$ cat config.mk
export PLATFORM = ihp-sg13g2
export DESIGN_NAME = key_irq_queue_flat
export DESIGN_NICKNAME = d
export VERILOG_FILES = /design/src/rtl/key_irq_queue_if.sv /design/src/rtl/key_irq_queue.sv /design/src/flat_wrapper.sv
export SDC_FILE = /design/constraint.sdc
export NUM_CORES = 1
export LEC_CHECK = 0
export BUFFER_PORTS_ARGS = -buffer_cell sg13g2_buf_1
export CAP_MARGIN = 25
export CORE_AREA = 18 18 163 166
export DETAILED_ROUTE_END_ITERATION = 6
export DIE_AREA = 0 0 181 184
export PLACE_DENSITY_LB_ADDON = 0.12
export RECOVER_POWER = 50
export SLEW_MARGIN = 10
export SYNTH_ARGS = -nofsm -noshare
export SYNTH_HDL_FRONTEND = slang
export SYNTH_SLANG_ARGS = --single-unit
$ cat constraint.sdc
create_clock -name clk -period 1.5 [get_ports clk]
set_clock_uncertainty 0.05 [all_clocks]
set_input_delay 0.225 -clock clk [delete_from_list [all_inputs] [get_ports clk]]
set_output_delay 0.225 -clock clk [all_outputs]
set_load 0.005 [all_outputs]
$ cat src/rtl/key_irq_queue_if.sv
// key_irq_queue_if
// Bundles the keyboard-side and CPU-side signals of key_irq_queue.
//   pressed, pressedKey, enable : key event source (level + scan code + gate)
//   ack, clrOvf                 : CPU interrupt acknowledge, overflow clear
//   irq, intData, count,
//   overflow                    : interrupt request, presented key, stored
//                                 entries, sticky lost-event flag
// master = the side driving keys and acknowledges; slave = the queue itself.
interface key_irq_queue_if #(
  parameter int DEPTH = 8,
  parameter int KW    = 9
);
  logic                    pressed;
  logic [KW-1:0]           pressedKey;
  logic                    enable;
  logic                    ack;
  logic                    clrOvf;
  logic                    irq;
  logic [15:0]             intData;
  logic [$clog2(DEPTH):0]  count;
  logic                    overflow;

  modport master (
    output pressed, pressedKey, enable, ack, clrOvf,
    input  irq, intData, count, overflow
  );

  modport slave (
    input  pressed, pressedKey, enable, ack, clrOvf,
    output irq, intData, count, overflow
  );
endinterface

$ cat src/rtl/key_irq_queue.sv
// key_irq_queue
// Queues rising-edge key events and presents them to a CPU one at a time as
// interrupts. A key is popped from the FIFO into intData when the presenter
// is idle; irq stays high until ack, then a one-cycle gap state guarantees
// irq is low for at least two cycles between interrupts.
// Ports:
//   clk  - single clock, all state changes on the rising edge
//   rst  - synchronous active-high reset
//   bus  - key_irq_queue_if.slave (key inputs, CPU handshake, status)
module key_irq_queue #(
  parameter int DEPTH = 8,
  parameter int KW    = 9
) (
  input  logic            clk,
  input  logic            rst,
  key_irq_queue_if.slave  bus
);
  localparam int AW = $clog2(DEPTH);
  localparam int CW = AW + 1;
  localparam logic [CW-1:0] DEPTH_C = CW'(DEPTH);

  typedef enum logic [1:0] {
    IDLE    = 2'd0,
    PRESENT = 2'd1,
    GAP     = 2'd2
  } state_t;

  state_t          state_r;
  state_t          next_state_s;
  logic [KW-1:0]   mem_r [DEPTH];
  logic [AW-1:0]   wptr_r;
  logic [AW-1:0]   rptr_r;
  logic [CW-1:0]   count_r;
  logic            pressed_prev_r;
  logic            irq_r;
  logic            overflow_r;
  logic [15:0]     int_data_r;

  logic            event_s;
  logic            full_s;
  logic            pop_s;
  logic            push_s;
  logic            ovf_set_s;

  // Event detection and push/pop/overflow decisions for this edge.
  always_comb begin
    event_s   = bus.pressed & ~pressed_prev_r;
    full_s    = (count_r == DEPTH_C);
    pop_s     = (state_r == IDLE) && (count_r != {CW{1'b0}});
    // A full FIFO still takes the key when the head leaves at the same edge.
    push_s    = event_s & bus.enable & (~full_s | pop_s);
    ovf_set_s = event_s & bus.enable & full_s & ~pop_s;
  end

  // Presenter next-state logic.
  always_comb begin
    next_state_s = state_r;
    case (state_r)
      IDLE: begin
        if (pop_s) begin
          next_state_s = PRESENT;
        end else begin
          next_state_s = IDLE;
        end
      end
      PRESENT: begin
        if (bus.ack) begin
          next_state_s = GAP;
        end else begin
          next_state_s = PRESENT;
        end
      end
      GAP:     next_state_s = IDLE;
      default: next_state_s = IDLE;
    endcase
  end

  // Presenter state register.
  always_ff @(posedge clk) begin
    if (rst) begin
      state_r <= IDLE;
    end else begin
      state_r <= next_state_s;
    end
  end

  // Key storage, written at the tail on an accepted push.
  always_ff @(posedge clk) begin
    if (!rst && push_s) begin
      mem_r[wptr_r] <= bus.pressedKey;
    end
  end

  // Pointers, occupancy and edge-detect history.
  always_ff @(posedge clk) begin
    if (rst) begin
      wptr_r         <= {AW{1'b0}};
      rptr_r         <= {AW{1'b0}};
      count_r        <= {CW{1'b0}};
      // Loading the live level means a key held through reset is no event.
      pressed_prev_r <= bus.pressed;
    end else begin
      pressed_prev_r <= bus.pressed;
      if (push_s) begin
        wptr_r <= wptr_r + AW'(1);
      end
      if (pop_s) begin
        rptr_r <= rptr_r + AW'(1);
      end
      case ({push_s, pop_s})
        2'b10:   count_r <= count_r + CW'(1);
        2'b01:   count_r <= count_r - CW'(1);
        default: count_r <= count_r;
      endcase
    end
  end

  // Registered CPU-facing outputs: irq, presented key, sticky overflow.
  always_ff @(posedge clk) begin
    if (rst) begin
      irq_r      <= 1'b0;
      int_data_r <= 16'h0000;
      overflow_r <= 1'b0;
    end else begin
      irq_r <= (next_state_s == PRESENT);
      if (pop_s) begin
        int_data_r <= 16'(mem_r[rptr_r]);
      end
      // A lost event at the same edge beats the clear.
      if (ovf_set_s) begin
        overflow_r <= 1'b1;
      end else if (bus.clrOvf) begin
        overflow_r <= 1'b0;
      end
    end
  end

  assign bus.irq      = irq_r;
  assign bus.intData  = int_data_r;
  assign bus.count    = count_r;
  assign bus.overflow = overflow_r;
endmodule

$ cat src/flat_wrapper.sv
// flat-port wrapper written by rule: the top's interface ports become plain ports
module key_irq_queue_flat 
#(
  parameter int DEPTH = 8,
  parameter int KW    = 9
)
  (clk, rst, bus_pressed, bus_pressedKey, bus_enable, bus_ack, bus_clrOvf, bus_irq, bus_intData, bus_count, bus_overflow);
  key_irq_queue_if #(.DEPTH(DEPTH), .KW(KW)) bus_i ();
  input  logic clk;
  input  logic rst;
  input wire logic [$bits(bus_i.pressed)-1:0] bus_pressed;
  input wire logic [$bits(bus_i.pressedKey)-1:0] bus_pressedKey;
  input wire logic [$bits(bus_i.enable)-1:0] bus_enable;
  input wire logic [$bits(bus_i.ack)-1:0] bus_ack;
  input wire logic [$bits(bus_i.clrOvf)-1:0] bus_clrOvf;
  output wire logic [$bits(bus_i.irq)-1:0] bus_irq;
  output wire logic [$bits(bus_i.intData)-1:0] bus_intData;
  output wire logic [$bits(bus_i.count)-1:0] bus_count;
  output wire logic [$bits(bus_i.overflow)-1:0] bus_overflow;
  assign bus_i.pressed = bus_pressed;
  assign bus_i.pressedKey = bus_pressedKey;
  assign bus_i.enable = bus_enable;
  assign bus_i.ack = bus_ack;
  assign bus_i.clrOvf = bus_clrOvf;
  assign bus_irq = bus_i.irq;
  assign bus_intData = bus_i.intData;
  assign bus_count = bus_i.count;
  assign bus_overflow = bus_i.overflow;
  key_irq_queue #(.DEPTH(DEPTH), .KW(KW)) u_core (.clk(clk), .rst(rst), .bus(bus_i));
endmodule
==> key figures, run 1 <==
Run status
  – Status: complete, but fails checks
  – Failing checks: max-fanout violations

Power
  – Int Pwr: between 0.006 and 0.007 W
  – Pleak: about 740 nW
  – Worst-case vdd ir drop: ~4.7 mV
  – Clock power frac: 0.314
  – Portion of total power attributed to combinational logic: 0.158
  – Switching Share: 0.1920
  – Power dissipated by switching net loads: 0.001430 W
  – Seq pwr share: 0.528
  – Power per unit of standard cell area: approximately 750 mW/mm^2

STA
  – RSZ-0062 raised after global routing: no
  – Hold Fails Final Rpt: 0
  – Maximum clock frequency: roughly 740 MHz
  – Total Negative Setup Slacks: 0 ps
  – Pins over their fanout limit: 1
  – Transition time of the tightest slew-check pin: roughly 290 ps
  – Pins over their slew limit: 0
  – Normalized max-slew margin: 0.8862
  – Ratio of final minimum period to clock period: 0.8997
  – Smallest hold slack: ~46 ps
  – Final worst path period need: around 1300 ps
  – Final-report setup violation count: 0

Routing
  – Post-DR wirelength/cell: between 20 and 30 um
  – Routed length on Metal4: between 30 and 40 um
  – Routed via count divided by cell count: 5.701
  – First-pass iteration count of the detailed router: 4
  – Residual DRC count: 0
  – Total wirelength of the detailed-routed design: 13550 um
  – Number of DRC violations after detailed-routing iteration 0: around 160
  – Metal3 wire length: roughly 6000 um
  – Final antenna-violating net count: 0
  – Metal2 layer wirelength in the final routing: about 7500 um
  – Total vias in the final route: ~2800

Synthesis
  – Sequential element share of the synthesized area: 0.5642
  – Number of flip-flops and latches in the synthesized netlist: 95
  – Cell count after synthesis: about 340
  – Most frequently used flop master after synthesis: dfrbpq_1
  – Post-synthesis average cell area: about 24 um^2
  – Count of cell types in the netlist: 33
  – Total standard cell area after synthesis: between 0.008 and 0.009 mm^2
  – YS warnings: 1

Min path
  – Cell count of the worst hold path: 3
  – Class of the most critical hold timing path: in -> reg
  – Hold path startpoint: bus_ack
  – Hold endpoint: u_core.state_r[1]

CTS
  – Root Buffer Master: buf_8
  – Clock transition at the registers of the reported paths: around 30 ps
  – Clock tree from TritonCTS: done
  – Clock Path Buffers: 2
  – Count of H-tree levels built during CTS: 4
  – Clk sink count: between 90 and 100
  – Clock insertion delay at the later pin of the skew report: about 300 ps
  – TritonCTS buffer count: 17

Placed design
  – Routability congestion estimate: ~0.47
  – Half-perimeter wire length after placement: slightly above 10000 um
  – Count of port buffers added during placement: 29

Global routing
  – Global-route wire length before repair: ~21000 um
  – Initial antenna violation count: 0
  – Pin count of the biggest net entering global routing: 17
  – Number of global-route vias before repair: slightly above 3000
  – Overall track demand over capacity in global routing: 0.05858
  – Aggregate global routing overflow: 0

Setup path
  – Worst R2R Setup Slack: 150 ps
  – Destination of the worst register-to-register timing path: u_core.mem_r[2][1]
  – Critical Path Sink Type: register
  – Launch instance of the worst register-to-register path: u_core.bus.count[1]
  – Worst Path Max Fanout: 8
  – Count of cells along the worst register-to-register path: 5
  – Worst setup path category: reg -> reg
  – Worst endpoint required time: about 1600 ps
  – Critical Path Source Type: register
  – WP data arrival: ~1500 ps

Die
  – Count of inserted tapcells: 0
  – Die Width: between 150 and 200 um
  – Number of top-level design ports: 37
  – Effective utilization at floorplan: 0.3974
  – Die height: approximately 180 um
  – Total die area: roughly 0.033 mm^2
  – Count of standard-cell rows: 38
  – Core Region: between 0.02 and 0.025 mm^2

Layout
  – Number of antenna cells inserted: 0
  – Share of post-route cells with drive strength above 1: 0.05285
  – P&R area growth vs syn: 19.62%
  – # fillers: 1165
  – Layout Nets: roughly 500

Job
  – Max-cap violations: 0
[logic make-up after synthesis]
family                 after synthesis  share of synthesized area
other                                2                   0.001760
AO/OA/AOI/OAI                       37                    0.04245
AND/OR/NAND/NOR                     71                    0.09063
buffers and inverters               39                    0.04971
multiplexers                        92                     0.2459
XOR/XNOR                             3                   0.005279
flip-flops                          95                     0.5642
[final cells by class]
type	instances	area, um^2	share of cell area
Sequential cell	95	4654	0.4717
Multi-Input combinational cell	203	3159	0.3202
Clock buffer	17	749.3	0.07595
Tie cell	102	740.3	0.07503
Timing Repair Buffer	67	520.7	0.05278
Inverter	7	38.10	0.003862
Clock inverter	1	5.443	0.0005517
[critical path: stages (launching register included)]
cell	delay [ps]
dfrbpq_1	260
nor3_2	90
and3_1	180
nor4_1	220
buf_1	240
mux2_1	200
[layout by cell type (no fill, tap or decap), types with 4 or more instances in the layout]
cell,count
nand4_1,9
buf_1,61
tielo,7
dfrbpq_1,95
mux4_1,18
nor2_1,11
o21ai_1,20
tiehi,95
or4_1,4
a21oi_1,13
nand2b_1,12
inv_1,8
buf_16,16
nand3_1,10
mux2_1,74
[cell usage after synthesis, types with 2 or more instances]
library cell,count,share of area
nand3_1,10,0.011
and3_1,2,0.0031
nand2_1,3,0.0026
mux4_1,18,0.083
and2_1,2,0.0022
and4_1,3,0.0053
or3_1,2,0.0031
nand2b_1,12,0.013
buf_2,5,0.0055
o21ai_1,20,0.022
buf_4,9,0.016
nor3_1,3,0.0033
dfrbpq_1,95,0.56
inv_1,7,0.0046
xor2_1,2,0.0035
mux2_1,74,0.16
nand3b_1,2,0.0031
nand4_1,9,0.012
a21o_1,2,0.0031
buf_1,14,0.012
a21oi_1,13,0.014
nor2b_1,2,0.0022
or4_1,4,0.0070
nor4_2,3,0.0079
nor3_2,2,0.0040
buf_8,4,0.011
nor2_1,11,0.0097
[power by group through the flow]
stage                     clock [W]  sequential (W)  combinational, W
after global placement            0         0.00396           0.00118
after floorplan                   0         0.00393          0.000889
after global routing        0.00248         0.00396           0.00130
after detailed placement          0         0.00397           0.00119
after CTS                   0.00239         0.00393           0.00119
final                       0.00234         0.00393           0.00118
[routing by layer]
| layer | GRT usage | up-vias | part of all wire |
|---|---|---|---|
| Metal3 | 0.09574 | 14 | 0.45 |
| Metal2 | 0.1446 | 1262 | 0.55 |
| Metal5 | 0 | - | 0.000074 |
| Metal4 | 0 | 2 | 0.0025 |
| Metal1 | - | 1527 | - |
[how the worst max path moves through the flow]
stage,startpoint,end,slack [ps],depth (start not counted)
final,u_core.bus.count[1],u_core.mem_r[2][1],150,5
after global routing,u_core.state_r[0],u_core.mem_r[2][4],40,5
after CTS,u_core.pressed_prev_r,u_core.bus.count[2],150,6
after detailed placement,bus_pressed,u_core.bus.count[2],40,7
after global placement,bus_pressed,u_core.bus.count[2],80,7
after floorplan,u_core.state_r[0],u_core.mem_r[7][0],420,6
[per-stage QoR]
stage	std cells	cell area, um^2	power (W)	worst slack (ps)	util
5_1_grt	492	9867	0.007745	40.38	0.4754
3_3_place_gp	473	9106	0.005140	77.53	0.4388
2_1_floorplan	439	8974	0.004821	420.6	-
4_1_cts	492	9878	0.007513	153.0	0.4760
3_5_place_dp	473	9106	0.005151	44.00	0.4388
6_report	492	9867	0.007449	150.4	0.4754
[repair_timing]
item	CTS	global route
hold endpoints to repair	1	0
hold buffers	1	0
resized for setup	0	0
setup buffers	0	0
[sequential cells by signal (all words and copies together), names as in the netlist]
signal,count
u_core.bus.intData,9
u_core.mem_r,72
u_core.pressed_prev_r,1
u_core.bus.overflow,1
u_core.rptr_r,3
u_core.bus.count,4
u_core.wptr_r,3
u_core.state_r,2
Note: power is estimated with default switching activity, not from simulation.
==> run 2, diff against run 1 <==
--- a/config.mk
+++ b/config.mk
@@ -5,11 +5,11 @@
 export SDC_FILE = /design/constraint.sdc
 export NUM_CORES = 1
 export LEC_CHECK = 0
-export BUFFER_PORTS_ARGS = -buffer_cell sg13g2_buf_1
 export CAP_MARGIN = 25
 export CORE_AREA = 18 18 163 166
 export DETAILED_ROUTE_END_ITERATION = 6
 export DIE_AREA = 0 0 181 184
+export DONT_BUFFER_PORTS = 1
 export PLACE_DENSITY_LB_ADDON = 0.12
 export RECOVER_POWER = 50
 export SLEW_MARGIN = 10
==> constraint.sdc (replaced) <==
create_clock -name clk -period 1.4 [get_ports clk]
set_clock_uncertainty 0.05 [all_clocks]
set_input_delay 0.21 -clock clk [delete_from_list [all_inputs] [get_ports clk]]
set_output_delay 0.21 -clock clk [all_outputs]
set_load 0.005 [all_outputs]
==> key figures, run 2 (synthesis gave the netlist of run 1 again) <==
CTS
  – Root Buffer Master: buf_8
  – Clock Path Buffers: 2 (unchanged)
  – Clock transition at the registers of the reported paths: 30 ps (about the same)
  – Count of H-tree levels built during CTS: 4 (unchanged)
  – Clock insertion delay at the later pin of the skew report: 300 ps (about the same)
  – TritonCTS buffer count: 17 (unchanged)
  – Clk sink count: 95 (unchanged)
  – Clock tree from TritonCTS: done

Global routing
  – Overall track demand over capacity in global routing: 0.05823 (-0.0003536)
  – Initial antenna violation count: 0 (unchanged)
  – Aggregate global routing overflow: 0 (unchanged)
  – Global-route wire length before repair: 21330 um (-0.67%)
  – Number of global-route vias before repair: 3062 (-1.8%)
  – Pin count of the biggest net entering global routing: 17 (unchanged)

Setup path
  – Worst Path Max Fanout: 8 (unchanged)
  – Critical Path Source Type: register
  – Critical Path Sink Type: register
  – Worst endpoint required time: 1510 ps (-120 ps)
  – WP data arrival: 1390 ps (-90 ps)
  – Worst setup path category: reg -> reg

Die
  – Die Width: 181 um (unchanged)
  – Total die area: 0.03330 mm^2 (unchanged)
  – Number of top-level design ports: 37 (unchanged)
  – Count of standard-cell rows: 38 (unchanged)
  – Core Region: 0.02075 mm^2 (unchanged)
  – Effective utilization at floorplan: 0.3974 (unchanged)
  – Die height: 184 um (unchanged)
  – Count of inserted tapcells: 0 (unchanged)

Power
  – Worst-case vdd ir drop: 4.408 mV (-6.2%)
  – Total power: 0.007959 W (+6.9%)
  – Power dissipated by switching net loads: 0.001519 W (+6.2%)
  – Power per unit of standard cell area: 802.5 mW/mm^2 (+6.3%)
  – Int Pwr: 0.006439 W (+7.0%)
  – Pleak: 740.6 nW (+0.60%)
  – Seq pwr share: 0.530 (+0.002)
  – Portion of total power attributed to combinational logic: 0.154 (-0.004)
  – Clock power frac: 0.316 (+0.002)
  – Switching Share: 0.1909 (-0.001119)

Layout
  – Share of post-route cells with drive strength above 1: 0.07322 (+0.02038)
  – P&R area growth vs syn: 20.24%
  – Number of flip-flops in the largest register: 72 (unchanged)
  – FF/Latch Area: 0.004654 mm^2 (unchanged)
  – Layout Nets: 494 (-2.8%)
  – # fillers: 1139 (-2.2%)
  – Multi-input gate area in the final layout: 0.003177 mm^2 (+0.57%)
  – Register bank with the most flops: u_core.mem_r
  – Number of antenna cells inserted: 0 (unchanged)
  – Most frequent cells in the layout: dfrbpq_1 (95), tiehi (95), mux2_1 (74), buf_1 (30), o21ai_1 (20)

STA
  – Final worst path period need: 1283 ps (-66.68 ps)
  – Hold Fails Final Rpt: 0 (unchanged)
  – Pins over their slew limit: 0 (unchanged)
  – Maximum clock frequency: 779.5 MHz (+5.2%)
  – RSZ-0062 raised after global routing: no
  – Total Negative Setup Slacks: 0 ps (unchanged)
  – Smallest hold slack: 26.43 ps (-20.04 ps)
  – Final-report setup violation count: 0 (unchanged)
  – Pins over their fanout limit: 1 (unchanged)
  – Normalized max-slew margin: 0.8865 (about the same)
  – Transition time of the tightest slew-check pin: 284.7 ps (-0.7143 ps)
  – Ratio of final minimum period to clock period: 0.9163 (+0.01663)

Min path
  – Class of the most critical hold timing path: in -> reg

Routing
  – First-pass iteration count of the detailed router: 4 (unchanged)
  – Final antenna-violating net count: 0 (unchanged)
  – Residual DRC count: 0 (unchanged)
  – Routed via count divided by cell count: 5.858 (+2.7%)
  – Total wirelength of the detailed-routed design: 13420 um (-0.98%)
  – Total vias in the final route: 2800 (-0.18%)
  – Post-DR wirelength/cell: 28.08 um (+1.9%)
  – Number of DRC violations after detailed-routing iteration 0: 108 (-34%)

Job
  – Max-cap violations: 0 (unchanged)

Run status
  – Failing checks: max-fanout violations
  – Status: complete, but fails checks

Placed design
  – Routability congestion estimate: 0.4654 (-0.32%)
  – Half-perimeter wire length after placement: 9806 um (-3.7%)
  – Count of port buffers added during placement: 0 (-100%)
[run 2: cell count changes in the layout (fill, tap and decap cells not counted), sizes merged]
cell and change:
buf -25, dlygate4sd3 +11
[run 2: timing repair]
item	in CTS	in global routing
hold endpoints to repair	83	0
hold buffers	12	0
setup endpoints to repair	0	11
gates resized for setup	0	4
setup buffers	0	1
[run 2: power by group through the flow]
stage	Combinational (W)	Clock [W]	Sequential, W
after floorplan	0.000952	0	0.00421
after global placement	0.00119	0	0.00427
after detailed placement	0.00120	0	0.00427
after CTS	0.00124	0.00257	0.00423
after global routing	0.00135	0.00267	0.00425
final	0.00123	0.00251	0.00422
[run 2: path summary, 6_finish.rpt]
path,startpoint,endpoint,slack [ps],depth (start not counted)
min,rst,u_core.wptr_r[1],30,2
min reg2reg,u_core.mem_r[5][8],u_core.mem_r[5][8],260,1
max reg2reg,u_core.pressed_prev_r,u_core.bus.count[2],120,7
max,u_core.pressed_prev_r,u_core.bus.count[2],120,7
[run 2: critical path: stages (launching register included)]
cell	delay, ps
dfrbpq_1	180
nand3b_1	70
buf_1	150
buf_2	160
buf_1	160
or4_1	120
nand4_1	120
a221oi_1	140
[run 2: metrics by stage]
step / utilization / worst slack, ps / instance area [um^2] / std cells
2_1_floorplan: - / 320.6 / 8974 / 439
3_3_place_gp: 0.4315 / 107.5 / 8956 / 446
3_5_place_dp: 0.4315 / 87.78 / 8956 / 446
4_1_cts: 0.4774 / 85.42 / 9907 / 476
5_1_grt: 0.4779 / 14.81 / 9918 / 478
6_report: 0.4779 / 117.1 / 9918 / 478
[run 2: layout make-up]
type,count,share of cell area
sequential,95,0.4693
clock inverter,1,0.0005488
inverter,7,0.003842
clock buffer,17,0.07556
tie,102,0.07464
multi-input combinational,203,0.3203
timing repair buffer,53,0.05580
[run 2: layer usage]
| metal | vias to the layer above | routed length [um] | track usage | part of all wire |
|---|---|---|---|---|
| Metal4 | 0 | 121 | 0.001231 | 0.0090 |
| Metal1 | 1507 | - | - | - |
| Metal5 | - | 0 | 0 | 0 |
| Metal3 | 22 | 6241 | 0.09574 | 0.47 |
| Metal2 | 1271 | 7058 | 0.1417 | 0.53 |
